`src/rtl/interboard_msg_queue.sv`:
```
// interboard_msg_queue: FIFO of game-control messages that feeds the interboard sender.
// Entries leave the queue one at a time as a one-cycle o_ctrl_en plus held o_ctrl_* fields.
// An entry is issued only when the sender is idle (i_send_ready) and this board holds the
// transmit turn (i_transmit).
// Optional feature macro: MSGQ_COALESCE_EN. When it is defined, a cursor-move push overwrites
// a queued cursor-move tail entry in place instead of taking a new slot.
module interboard_msg_queue #(
    parameter int unsigned DEPTH        = 8,
    parameter int unsigned BUSY_TIMEOUT = 15,
    parameter logic [3:0]  MOVE_TYPE    = 4'd1
) (
    input  logic                   i_clk,
    input  logic                   i_rst,
    input  logic                   i_interboard_rst,
    input  logic                   i_transmit,
    input  logic                   i_push_en,
    input  logic                   i_push_move_dir,
    input  logic [4:0]             i_push_block_x,
    input  logic [2:0]             i_push_block_y,
    input  logic [3:0]             i_push_msg_type,
    input  logic [5:0]             i_push_card,
    input  logic [2:0]             i_push_sel_len,
    input  logic                   i_send_ready,
    output logic                   o_ctrl_en,
    output logic                   o_ctrl_move_dir,
    output logic [4:0]             o_ctrl_block_x,
    output logic [2:0]             o_ctrl_block_y,
    output logic [3:0]             o_ctrl_msg_type,
    output logic [5:0]             o_ctrl_card,
    output logic [2:0]             o_ctrl_sel_len,
    output logic                   o_q_full,
    output logic                   o_q_empty,
    output logic [$clog2(DEPTH):0] o_q_count,
    output logic                   o_overflow
);

    localparam int unsigned AW = $clog2(DEPTH);
    localparam int unsigned CW = AW + 1;
    localparam int unsigned TW = $clog2(BUSY_TIMEOUT + 1);

    // Entry layout: {move_dir, block_x, block_y, msg_type, card, sel_len}; msg_type is [12:9].
    localparam int unsigned EW = 22;

    typedef enum logic [1:0] {
        StIdle,
        StWaitBusy,
        StWaitReady
    } t_state;

    logic [EW-1:0] r_mem [DEPTH];
    logic [AW-1:0] r_wptr;
    logic [AW-1:0] r_rptr;
    logic [CW-1:0] r_count;
    logic          r_overflow;
    t_state        r_state;
    logic [TW-1:0] r_tcnt;
    logic          r_ctrl_en;
    logic [EW-1:0] r_ctrl;

    logic          w_rst;
    logic          w_full;
    logic          w_empty;
    logic          w_pop;
    logic          w_coalesce;
    logic          w_advance;
    logic          w_wr_en;
    logic [AW-1:0] w_wr_ptr;
    logic [EW-1:0] w_push_entry;

    assign w_rst   = i_rst | i_interboard_rst;
    assign w_full  = (r_count == CW'(DEPTH));
    assign w_empty = (r_count == '0);

    assign w_push_entry = {i_push_move_dir, i_push_block_x, i_push_block_y,
                           i_push_msg_type, i_push_card, i_push_sel_len};

    // Only the idle state may take the head; the sender handshake gates the rest.
    assign w_pop = (r_state == StIdle) && !w_empty && i_send_ready && i_transmit;

`ifdef MSGQ_COALESCE_EN
    logic [AW-1:0] w_tail_ptr;
    assign w_tail_ptr = r_wptr - 1'b1;
    // When the tail is also the head being popped this cycle, it is already in flight,
    // so the push must take a fresh slot instead.
    assign w_coalesce = i_push_en && (i_push_msg_type == MOVE_TYPE) && !w_empty
                        && (r_mem[w_tail_ptr][12:9] == MOVE_TYPE)
                        && !(w_pop && (r_count == CW'(1)));
    assign w_wr_ptr   = w_coalesce ? w_tail_ptr : r_wptr;
`else
    assign w_coalesce = 1'b0;
    assign w_wr_ptr   = r_wptr;
`endif

    // Fullness uses the registered count, so a push in the same cycle as a pop is still dropped.
    assign w_advance = i_push_en && !w_full && !w_coalesce;
    assign w_wr_en   = w_advance || w_coalesce;

    // Entry storage; stale contents are harmless because the count gates every read.
    always_ff @(posedge i_clk) begin
        if (w_wr_en) begin
            r_mem[w_wr_ptr] <= w_push_entry;
        end
    end

    // Pointers, occupancy and the sticky overflow flag.
    always_ff @(posedge i_clk) begin
        if (w_rst) begin
            r_wptr     <= '0;
            r_rptr     <= '0;
            r_count    <= '0;
            r_overflow <= 1'b0;
        end else begin
            if (w_advance) begin
                r_wptr <= r_wptr + 1'b1;
            end
            if (w_pop) begin
                r_rptr <= r_rptr + 1'b1;
            end
            case ({w_advance, w_pop})
                2'b10:   r_count <= r_count + 1'b1;
                2'b01:   r_count <= r_count - 1'b1;
                default: r_count <= r_count;
            endcase
            if (i_push_en && w_full && !w_coalesce) begin
                r_overflow <= 1'b1;
            end
        end
    end

    // Issue FSM: pop into the ctrl registers, then follow the sender's busy/ready handshake.
    always_ff @(posedge i_clk) begin
        if (w_rst) begin
            r_state   <= StIdle;
            r_tcnt    <= '0;
            r_ctrl_en <= 1'b0;
            r_ctrl    <= '0;
        end else begin
            r_ctrl_en <= 1'b0;
            case (r_state)
                StIdle: begin
                    if (w_pop) begin
                        r_ctrl    <= r_mem[r_rptr];
                        r_ctrl_en <= 1'b1;
                        r_tcnt    <= '0;
                        r_state   <= StWaitBusy;
                    end
                end
                StWaitBusy: begin
                    if (!i_send_ready) begin
                        r_tcnt  <= '0;
                        r_state <= StWaitReady;
                    end else if (r_tcnt == TW'(BUSY_TIMEOUT - 1)) begin
                        // Sender never reported busy; treat the issue as accepted.
                        r_tcnt  <= '0;
                        r_state <= StIdle;
                    end else begin
                        r_tcnt <= r_tcnt + 1'b1;
                    end
                end
                StWaitReady: begin
                    if (i_send_ready) begin
                        r_state <= StIdle;
                    end
                end
                default: begin
                    r_state <= StIdle;
                end
            endcase
        end
    end

    assign o_ctrl_en       = r_ctrl_en;
    assign o_ctrl_move_dir = r_ctrl[21];
    assign o_ctrl_block_x  = r_ctrl[20:16];
    assign o_ctrl_block_y  = r_ctrl[15:13];
    assign o_ctrl_msg_type = r_ctrl[12:9];
    assign o_ctrl_card     = r_ctrl[8:3];
    assign o_ctrl_sel_len  = r_ctrl[2:0];
    assign o_q_full        = w_full;
    assign o_q_empty       = w_empty;
    assign o_q_count       = r_count;
    assign o_overflow      = r_overflow;

endmodule

```
`config.mk`:
```
export PLATFORM = asap7
export DESIGN_NAME = interboard_msg_queue
export DESIGN_NICKNAME = d
export VERILOG_FILES = /design/src/rtl/interboard_msg_queue.sv
export SDC_FILE = /design/constraint.sdc
export NUM_CORES = 1
export LEC_CHECK = 0
export BUFFER_PORTS_ARGS = -buffer_cell BUFx4_ASAP7_75t_R
export CORE_MARGIN = 1
export CORE_UTILIZATION = 28
export CORNER = BC
export DETAILED_ROUTE_END_ITERATION = 8
export PLACE_DENSITY = 0.54
export REMOVE_ABC_BUFFERS = 1
export SLEW_MARGIN = 20
export SYNTH_ARGS = -nofsm -noshare
export SYNTH_HDL_FRONTEND = slang
export SYNTH_SLANG_ARGS = --single-unit
```
`constraint.sdc`:
```
# times in ps, capacitances in fF
create_clock -name i_clk -period 240 [get_ports i_clk]
set_input_delay 12 -clock i_clk [delete_from_list [all_inputs] [get_ports i_clk]]
set_output_delay 12 -clock i_clk [all_outputs]
set_load 0.5 [all_outputs]
```
# Word-level counts from Yosys, hierarchy flattened
# Memory sizes are Yosys's and may differ from the RTL's. A register that Yosys moved wholly into a read port is not among the register bits.
# Index checks and enable logic that the tools add are counted.
# classes
n_addsub,5
eq_ne,9
n_mux,13
bitwise,2
n_reduce_logical,15
# ops
op,count
one-hot mux 4 bit (2 select lines),2
two-way mux 4 bit,3
adder 4 x 1 -> 4 bit (second input constant),2
equality test 4 bit (second input constant),2
two-way mux 2 bit,4
adder 3 x 1 -> 3 bit (second input constant),2
one-hot mux 2 bit (3 select lines),1
logical AND 1 bit,5
equality test 2 x 1 -> 1 bit (second input constant),2
equality test 2 bit (second input constant),2
logical NOT 4 bit,1
inequality test 2 bit (second input constant),2
AND reduction 2 bit,2
nonzero test 2 bit,2
subtractor 4 x 1 -> 4 bit (second input constant),1
two-way mux 1 bit,3
inequality test 3 bit (second input constant),1
AND reduction 3 bit,1
logical NOT 1 bit,2
logical NOT 2 bit,1
OR reduction 2 bit,1
NOT 1 bit,1
bitwise OR 1 bit,1
# totals
reg_bits,18
ram_bits,176
in_bits,28
output_inout_bits,30
wordCells,52
n_memories,1
# mem_list
name,words,width,read_ports,rd_clocked_by_memory_dff,write_ports,line_no,text
r_mem,8,22,1,1,1,50,logic [EW-1:0] r_mem [DEPTH];

# Longest topological paths before layout
# Gate-level depths: netlist of run 1.
# logic_depth
depth_word,7
ltp_mapped,9
mapped_depth_nobuf,7

# Worst setup path before layout of run 1
# No wires, ideal clock.
# synth_timing
kind,reg-to-reg
start,reg r_state[0]
end,reg r_count[2] (netlist: o_q_count[2])
setup_ps,15.1
arrival_time_ps,192.6
t_required_ps,224.9
setup_slack_ps,32.3
stages_incl_launch_ff,10
n_path_buf,2
period_less_slack_ps,207.7
path_cell_list,DFFHQNx1 > BUFx3 > AND4x1 > BUFx3 > OA21x2 > AND2x2 > FAx1 > AND2x2 > AOI221x1 > AO21x1
# synth_between
elab_chain_cells,6
elab_cells_between_ends,8
classes_between,eq/ne: 2; mux: 1; reduce/logical: 5
# synth_rtl
element,line_no,text
from (decl),55,t_state r_state;
from (signal assigned),133,r_state <= StIdle;
from (signal assigned),145,r_state <= StWaitBusy;
from (signal assigned),151,r_state <= StWaitReady;
logical NOT 2 bit (*),78,assign w_pop = (r_state == StIdle) && !w_empty && i_send_ready && i_transmit;
logical AND 1 bit (*) (3 in a row),78,
equality test 2 x 1 -> 1 bit / equality test 2 bit (equally long branches),119,"case ({w_advance, w_pop})"
one-hot mux 4 bit (2 select lines) / nonzero test 2 bit (equally long branches),-,
to (signal assigned),120,2'b10: r_count <= r_count + 1'b1;
to (signal assigned),121,2'b01: r_count <= r_count - 1'b1;
to (signal assigned),122,default: r_count <= r_count;
to (decl),53,logic [CW-1:0] r_count;
# Every way passes the cells marked *; elsewhere a longest branch is shown, timed or not.
# A chain may end at the register's enable or synchronous reset.

# Worst setup path in the final report of run 1
# layout_timing
start,reg r_count[1] (netlist: o_q_count[1])
end,mem r_mem[7][18]
# layout_between
elab_chain_cells,5
# layout_rtl
element,line_no,text
equality test 4 bit,71,assign w_full = (r_count == CW'(DEPTH));
logical NOT 1 bit,95,assign w_advance = i_push_en && !w_full && !w_coalesce;
logical AND 1 bit,95,
two-way mux 1 bit,100,if (w_wr_en) begin
two-way mux 1 bit (implied by the code),101,r_mem[w_wr_ptr] <= w_push_entry;
to (decl),50,
# Every way passes these cells.

==> qor.yml, run 1 <==
clocking:
  cts-root-buf: "BUFx8"
  cts_tree: "built"
  clk_path_buf_depth: 3
  htree_levels: 1
  cts_made_buffers: 14
  clk_pin_slew_ps: 18
  cts_sinks: 216
  clk_latency_ps: 65
routing:
  routed_wl_mm: 3.38
  first_pass_iters: 4
  antenna_left: 0
  post_drt_via_cell_ratio: 7.45
  wl_per_cell_um: 2.43
  drc: 0
  vias: 10400
  drtIter0Drc: 187
yosys:
  ys_ff_latch: 216
  yosys_warnings: 1
  synthTopCellsByCount: "216 x DFFHQNx1, 156 x AOI21x1, 126 x INVx1"
  synth.top_cell.area_share_pct: 41.7
  synth_area_leaders: "DFFHQNx1 42%, AOI21x1 12%, OA211x2 7.4%"
  async_reset_ff_share_pct: 0
  ys.flop_type: "DFFHQNx1"
  syn_area_per_cell_um2: 0.134
  yosysMostFrequentCell: "DFFHQNx1"
  syn_area_um2: 151
  synthCells: 1132
  synth_cell_type_count: 37
  yosysTopAreaCell: "DFFHQNx1"
  ys_seq_area_share_pct: 41.7
setup_path:
  worst_ep_arrival_time_ps: 278
  crit_fanout: 22
  cp-startpoint: "o_q_count[1]"
  required_ps: 292
  crit_path_end_kind: "flip-flop"
  startpoint_type: "flip-flop"
  critPathKind: "flip-flop to flip-flop"
  endpoint: "r_mem[7][18]"
  r2r_slack_ps: 15
  worstReg2RegEnd: "r_mem[7][18]"
  r2r_cells: 5
  reg2reg_from: "o_q_count[1]"
global_route:
  grt_usage_pct: 6.30
  grt_pass1_wl_mm: 5.17
  overflow: 0
  first_global_vias: 9278
  grt_start_max_net_pins: 53
place:
  dp.cells: 1291
  gpl.final_weighted_congestion: 0.525
  dpl_worst_slack_ps: 15.4
  dpl-instance-area_um2: 155
  hpwlAfterDp_mm: 2.05
  io_buffers: 57
cells_and_area:
  finalNetCount: 1243
  seq_area_um2: 63.1
  multi_input_area_um2: 71.7
  syn_to_final_growth_pct: 10.7
  n_antenna_cell: 0
  num-fill-cells: 2393
  drive_above_1_share_pct: 34.9
  design_area_um2: 167
  instances_no_fill: 1392
timing:
  rsz0062_at_grt: "false"
  post-route-period-util_pct: 93.9
  clock_skew_ps: 6.60
  slew_headroom_pct: 71.5
  hold_viol_final: 1
  finalSetupViolations: 0
  setup_ws_ps: 14.6
  finalCriticalPeriod_ps: 225
  fmax_ghz: 4.44
  hold_ws_ps: -0.669
  slew_violations: 0
  worstMarginPinSlew_ps: 91.3
worst_hold_path:
  hold_start: "i_push_card[3]"
  hp-class: "input port to flip-flop"
power:
  max-vdd-ir-drop_uv: 6130
  power_leakage_nw: 113
  powerDensity_nw_per_um2: 19000
flow_run:
  cap_violations: 0
floorplan:
  core-area_um2: 532
  ios: 58
  die_h_um: 25.2
  rows: 85
  die_area_um2: 637
  start_util_pct: 28.4
  dieWidth_um: 25.2
run_status:
  failed_checks: "negative hold slack"
  run_status: "finished with violations"
## layout make-up
cell class	count	area share, %
multi-input cells	688	42.9
flip-flops and latches	216	37.7
repair buffers	168	9.50
inverters	126	3.29
well taps	170	2.96
clock inverters	4	0.619
clock buffers	20	3.05
## through the flow
step | util [%] | total power [W] | TNS (ps)
2_1_floorplan | - | 0.00201 | -24531
3_3_place_gp | 29.2 | 0.00208 | 0
3_5_place_dp | 29.2 | 0.00209 | 0
4_1_cts | 31.4 | 0.00321 | 0
5_1_grt | 31.5 | 0.00327 | 0
6_report | 31.5 | 0.00319 | 0
## worst max-delay path, stage by stage (launching register included)
cell and delay [ps]:
DFFHQNx2 58, NAND3x2 28, OA211x2 38, AND2x2 44, AO21x1 22, BUFx2 13
## routing by layer
metal	track usage [%]	up-vias	wire (um)
M7	0	-	0
M6	0	0	0
M5	1.17	2	73
M4	0.857	65	152
M3	13.7	398	1740
M2	14.6	5856	1410
M1	-	4050	-
## how the worst min path moves through the flow
stage	endpoint	cells past startpoint
3_5_place_dp	r_state[1]	3
2_1_floorplan	r_state[1]	2
3_3_place_gp	r_state[1]	3
5_1_grt	r_mem[7][6]	4
4_1_cts	r_mem[3][2]	4
6_report	r_mem[7][6]	4
## cell usage in the layout (no fill, tap or decap), drive strengths merged, types with 2 or more instances in the layout
cell	count
DFFHQN	216
BUF	188
AO21	184
AOI21	156
INV	127
OA211	96
NAND2	94
OR3	49
AND3	25
AO32	23
AND2	23
NOR2	6
OA21	5
OR2	4
AOI211	3
XNOR2	3
OAI21	3
CKINVDC	3
AND4	2
OR5	2
## power by group
| part | internal, W | switching, W | leakage (nW) |
|---|---|---|---|
| sequential | 0.00154 | 0.0000840 | 30.7 |
| combinational | 0.000250 | 0.000195 | 77.1 |
| clock | 0.000601 | 0.000519 | 5.33 |
| total | 0.00239 | 0.000797 | 113 |
## flip-flops by register name (all words and copies together), names as in the netlist
register	count
r_state	2
r_ctrl	22
r_tcnt	4
o_q_count	4
o_ctrl_en	1
r_mem	176
r_wptr	3
r_rptr	3
o_overflow	1
## cell families after synthesis
| kind of cell | after synthesis | share of synthesized area, % |
|---|---|---|
| flops | 216 | 41.7 |
| xor+xnor | 4 | 0.425 |
| fa+ha+maj | 1 | 0.135 |
| simple gates | 208 | 12.5 |
| compound gates | 475 | 34.3 |
| buf+inv | 228 | 10.9 |
## what timing repair did
| item | 4_1_cts | 5_1_grt |
|---|---|---|
| setup buffers | 0 | 2 |
| endpoints found under the setup margin | 0 | 11 |
| hold endpoints to repair | 186 | 3 |
| hold buffers | 72 | 3 |
| resized for setup | 0 | 3 |
Note: power is estimated with default switching activity, not from simulation.
==> inputs of run 2 (changes only) <==
--- a/config.mk
+++ b/config.mk
@@ -6,11 +6,13 @@
 export NUM_CORES = 1
 export LEC_CHECK = 0
 export BUFFER_PORTS_ARGS = -buffer_cell BUFx4_ASAP7_75t_R
+export CELL_PAD_IN_SITES_DETAIL_PLACEMENT = 1
+export CELL_PAD_IN_SITES_GLOBAL_PLACEMENT = 1
 export CORE_MARGIN = 1
 export CORE_UTILIZATION = 28
 export CORNER = BC
 export DETAILED_ROUTE_END_ITERATION = 8
-export PLACE_DENSITY = 0.54
+export PLACE_DENSITY = 0.61
 export REMOVE_ABC_BUFFERS = 1
 export SLEW_MARGIN = 20
 export SYNTH_ARGS = -nofsm -noshare
==> run 2 against run 1 <==
Compared with the run above: setup slack got worse by 5.7 ps; the flow now finishes without violations; first-iteration DRC count fell by 11%; global-route usage rose by 0.49 points; core utilization fell by 0.071 points; critical endpoint is now r_mem[3][11]; largest power group unchanged; clock power barely moved; flip-flop and latch count did not move; fmax fell by 2.5%; routed wire length rose by 6.4%; power rose by 0.37%; cell count barely moved; combinational power rose by 1%; sequential power barely moved.
==> qor.yml, run 2 (same netlist as run 1, synthesis figures left out) <==
routing:
  drtIter0Drc: 166
  drc: 0
  routedLengthm2_mm: 1.58
  routed_wl_mm: 3.59
  post_drt_via_cell_ratio: 7.47
  antenna_left: 0
  dr_wl_m4_um: 156
  wl_m3_mm: 1.80
  first_pass_iters: 4
  wl_per_cell_um: 2.58
  vias: 10400
place:
  dpl_worst_slack_ps: 16.3
  dp.cells: 1296
  gpl.final_weighted_congestion: 0.526
  hpwlAfterDp_mm: 2.19
  io_buffers: 57
worst_hold_path:
  hp-class: "input port to flip-flop"
  whs_path_depth: 4
  holdPathEnd: "r_mem[0][17]"
  hold_start: "i_push_block_x[1]"
cells_and_area:
  num-fill-cells: 2858
  final_cell_mix: "215 x DFFHQNx1, 156 x AOI21x1, 126 x INVx1, 96 x OA211x2, 93 x NAND2x1"
  n_antenna_cell: 0
  finalNetCount: 1246
  instances_no_fill: 1393
  final_common_cell: "DFFHQNx1"
  reg_top3: "r_mem (176), r_ctrl (22)"
  seq_area_um2: 63.0
  largest_register: "r_mem"
  drive_above_1_share_pct: 34.7
  multi_input_area_um2: 71.8
  largest_register_ffs: 176
  syn_to_final_growth_pct: 10.4
  postLayoutCoreUtil_pct: 31.4
floorplan:
  die_h_um: 25.2
  rows: 85
  die_area_um2: 637
  start_util_pct: 28.4
  core-area_um2: 532
  ios: 58
  dieWidth_um: 25.2
timing:
  hold_viol_final: 0
  setup_ws_ps: 8.86
  worstMarginPinSlew_ps: 104
  rsz0062_at_grt: "false"
  slew_violations: 0
  finalCriticalPeriod_ps: 231
  slew_headroom_pct: 67.6
  fin_setup_tns_ps: 0
  post-route-period-util_pct: 96.3
  finalSetupViolations: 0
  clock_skew_ps: 6.97
  fmax_ghz: 4.33
setup_path:
  required_ps: 293
  crit_path_end_kind: "flip-flop"
  cp_num_buf_inv: 1
  crit_path_cell_trace: "NAND3x2 -> OA211x2 -> AND2x2 -> AO21x1 -> BUFx2"
  reg2reg_from: "o_q_count[0]"
  cp_top_family: "simple AND/OR/NAND/NOR gates"
  critPathKind: "flip-flop to flip-flop"
  crit_fanout: 23
  r2r_cells: 5
  slowest_stage: "DFFHQNx1"
  cp-startpoint: "o_q_count[0]"
  startpoint_type: "flip-flop"
  r2r_slack_ps: 9
  worst_ep_arrival_time_ps: 284
  worstReg2RegEnd: "r_mem[3][11]"
  max_stage_delay_ps: 60
run_status:
  run_status: "finished, final reports clean"
global_route:
  grt_pass1_wl_mm: 5.51
  grt_start_max_net_pins: 47
  grt_usage_pct: 6.79
  overflow: 0
  first_global_vias: 9987
power:
  p_seq_share_pct: 50.7
  sw_frac_of_total_pct: 24.6
  power_w: 0.00320
  power_leakage_nw: 113
  p_clk_share_pct: 35.2
  p_switching_w: 0.000788
  powerDensity_nw_per_um2: 19200
  internal_power_w: 0.00241
  max-vdd-ir-drop_uv: 5520
  p_comb_share_pct: 14.1
clocking:
  cts_made_buffers: 14
  post-cts-setup-buffers: 0
  clk_latency_ps: 64
  htree_levels: 1
  cts_sinks: 216
  cts_tree: "built"
  clk_path_buf_depth: 3
  clk_pin_slew_ps: 12
  cts-root-buf: "BUFx8"
flow_run:
  cap_violations: 0
[run 2: cell type report]
class | count | area share (%)
flip-flops and latches | 216 | 37.8
repair buffers | 171 | 9.57
multi-input cells | 688 | 43.0
clock inverters | 2 | 0.236
inverters | 126 | 3.30
clock buffers | 20 | 3.15
well taps | 170 | 2.97
[run 2: routing by layer]
layer  track usage [%]  up-vias  part of all wire [%]
M7                   0        -                     0
M6                   0        0                     0
M5               0.930        0                   1.5
M4                1.15       48                   4.3
M3                14.1      304                    50
M2                16.6     6005                    44
M1                   -     4054                     -
[run 2: through the flow]
stage	instance area [um^2]	hold slack (ps)
global route	167	0.185
CTS	167	0.0141
floorplan	140	15.1
detailed placement	156	34.8
global placement	156	33.6
finish	167	1.73
[run 2: tightest hold or removal path, delay by kind of cell]
kind,cells,cell delay [ps]
buffers and inverters,3,46
AOI/OAI and AO/OA,1,17
[run 2: worst max-delay path by stage]
| stage | slack (ps) | depth (start not counted) | endpoint |
|---|---|---|---|
| after global routing | 3 | 5 | r_mem[3][11] |
| final | 9 | 5 | r_mem[3][11] |
| after CTS | 9 | 5 | r_mem[0][3] |
| after global placement | 18 | 7 | o_q_count[1] |
| after floorplan | -303 | 3 | r_ctrl[0] |
| after detailed placement | 16 | 6 | o_q_count[1] |
[run 2: repair_timing]
item	CTS	global route
endpoints found under the setup margin	0	1
hold endpoints to repair	188	6
hold buffers	72	3
resized for setup	0	1
[run 2: power by group through the flow]
stage | logic, W | registers, W | clock network (W)
floorplan | 0.000339 | 0.00167 | 0
detailed placement | 0.000424 | 0.00167 | 0
global placement | 0.000421 | 0.00167 | 0
finish | 0.000450 | 0.00162 | 0.00113
global route | 0.000476 | 0.00163 | 0.00118
CTS | 0.000452 | 0.00162 | 0.00114
==> inputs of run 3 (changes only) <==
--- a/config.mk
+++ b/config.mk
@@ -12,7 +12,7 @@
 export CORE_UTILIZATION = 28
 export CORNER = BC
 export DETAILED_ROUTE_END_ITERATION = 8
-export PLACE_DENSITY = 0.61
+export PLACE_DENSITY = 0.59
 export REMOVE_ABC_BUFFERS = 1
 export SLEW_MARGIN = 20
 export SYNTH_ARGS = -nofsm -noshare
==> constraint.sdc (replaced) <==
# times in ps, capacitances in fF
create_clock -name i_clk -period 226 [get_ports i_clk]
set_input_delay 11.3 -clock i_clk [delete_from_list [all_inputs] [get_ports i_clk]]
set_output_delay 11.3 -clock i_clk [all_outputs]
set_load 0.5 [all_outputs]
==> run 3 against run 2 <==
Compared with the run above: sequential power grew 6%; register-to-register slack lost 4 ps; combinational power grew 10%; via count grew 2.5%; cell count grew 2.0%; clock skew shrank 1.1 ps; design area grew 1.6%; sequential share of layout area shrank 0.57 points; core utilization grew 0.49 points; count of clock-buffer cells in the layout grew 3; highest routed layer unchanged.
==> qor.yml, run 3 (same netlist as run 1, synthesis figures left out) <==
cells_and_area:
  finalNetCount: 1272
  drive_above_1_share_pct: 36.2
  largest_register_ffs: 176
  reg_top3: "r_mem (176), r_ctrl (22)"
  final_cell_mix: "214 x DFFHQNx1, 156 x AOI21x1, 126 x INVx1, 96 x OA211x2, 96 x BUFx2"
  n_antenna_cell: 0
  final_common_cell: "DFFHQNx1"
  instances_no_fill: 1421
  largest_register: "r_mem"
  syn_to_final_growth_pct: 12.2
place:
  dp.cells: 1305
  gpl.final_weighted_congestion: 0.523
  hpwlAfterDp_mm: 2.20
  io_buffers: 57
run_status:
  run_status: "finished, final reports clean"
timing:
  rsz0062_at_grt: "false"
  hold_viol_final: 0
  finalSetupViolations: 0
  finalCriticalPeriod_ps: 221
  hold_ws_ps: 2.55
  clock_skew_ps: 5.82
  worstMarginPinSlew_ps: 125
  slew_headroom_pct: 60.8
  fmax_ghz: 4.53
  slew_violations: 0
  post-route-period-util_pct: 97.7
global_route:
  grt_pass1_wl_mm: 5.54
  first_global_vias: 9896
  grt_start_max_net_pins: 57
  overflow: 0
  grt_usage_pct: 6.85
setup_path:
  crit_path_end_kind: "flip-flop"
  startpoint_type: "flip-flop"
  worst_ep_arrival_time_ps: 278
  required_ps: 283
  crit_fanout: 46
  critPathKind: "flip-flop to flip-flop"
power:
  max-vdd-ir-drop_uv: 5540
  sw_frac_of_total_pct: 24.5
  internal_power_w: 0.00259
  p_seq_share_pct: 50.2
  powerDensity_nw_per_um2: 20200
  power_leakage_nw: 116
  p_comb_share_pct: 14.4
  p_switching_w: 0.000839
  p_clk_share_pct: 35.4
routing:
  top_layer: "M5"
  dr_wl_m4_um: 177
  wl_per_cell_um: 2.57
  post_drt_via_cell_ratio: 7.51
  antenna_left: 0
  routedLengthm2_mm: 1.59
  vias: 10700
  drtIter0Drc: 148
  first_pass_iters: 3
  drc: 0
  routed_wl_mm: 3.66
  wl_m3_mm: 1.82
clocking:
  cts-root-buf: "BUFx8"
  htree_levels: 1
  cts_sinks: 216
  clk_latency_ps: 63
  cts_tree: "built"
  cts_made_buffers: 14
  clk_path_buf_depth: 3
  clk_pin_slew_ps: 14
  post-cts-setup-buffers: 0
floorplan:
  die_h_um: 25.2
  core-area_um2: 532
  rows: 85
  dieWidth_um: 25.2
  ios: 58
  start_util_pct: 28.4
  die_area_um2: 637
worst_hold_path:
  hp-class: "input port to flip-flop"
flow_run:
  cap_violations: 0
[run 3: worst paths after layout]
check,from,to,slack [ps],cells past startpoint
hold reg to reg,r_ctrl[7],r_ctrl[7],44,2
hold / removal,i_push_card[0],r_mem[3][3],3,4
setup / recovery,o_q_count[1],r_mem[0][1],5,6
setup reg to reg,o_q_count[1],r_mem[0][1],5,6
[run 3: per-layer routing]
metal  global-route usage (%)  up-vias
M1                          -     4109
M2                       16.4     6169
M3                       14.5      338
M4                      0.965       51
M5                       1.09        0
M6                          0        0
M7                          0        -
[run 3: repair_timing]
item / CTS / global route
gates resized for setup: 0 / 1
hold buffers: 91 / 1
setup endpoints to repair: 0 / 5
endpoints found under the hold margin: 184 / 2
[run 3: area by class of cell]
type	instances	area [um^2]
Fill cell	2855	362
Multi-Input combinational cell	688	71.7
Sequential cell	216	63.0
Timing Repair Buffer	197	18.6
Clock buffer	23	5.57
Inverter	126	5.51
Tap cell	170	4.96
Clock inverter	1	0.0729
[run 3: worst max-delay path, stage by stage (launching register included)]
cell	delay (ps)
DFFHQNx2	57
NAND3x2	19
OA211x2	33
BUFx24	25
AOI21x1	13
AO21x1	18
BUFx2	13
[run 3: per-stage QoR]
stage          total power, W  area [um^2]  setup TNS, ps  setup WS [ps]  util [%]
6_report              0.00343          170              0           5.14      31.9
5_1_grt               0.00352          170              0          0.138      31.9
4_1_cts               0.00345          169              0           3.92      31.9
3_5_place_dp          0.00223          157              0           10.7      29.6
3_3_place_gp          0.00222          157              0           12.1      29.6
2_1_floorplan         0.00213          140         -27387           -317         -
[run 3: power groups by stage]
stage	logic, W	registers (W)	clock network, W
after floorplan	0.000360	0.00177	0
after global placement	0.000454	0.00177	0
after detailed placement	0.000458	0.00177	0
after CTS	0.000497	0.00172	0.00123
after global routing	0.000522	0.00173	0.00127
final	0.000495	0.00172	0.00122
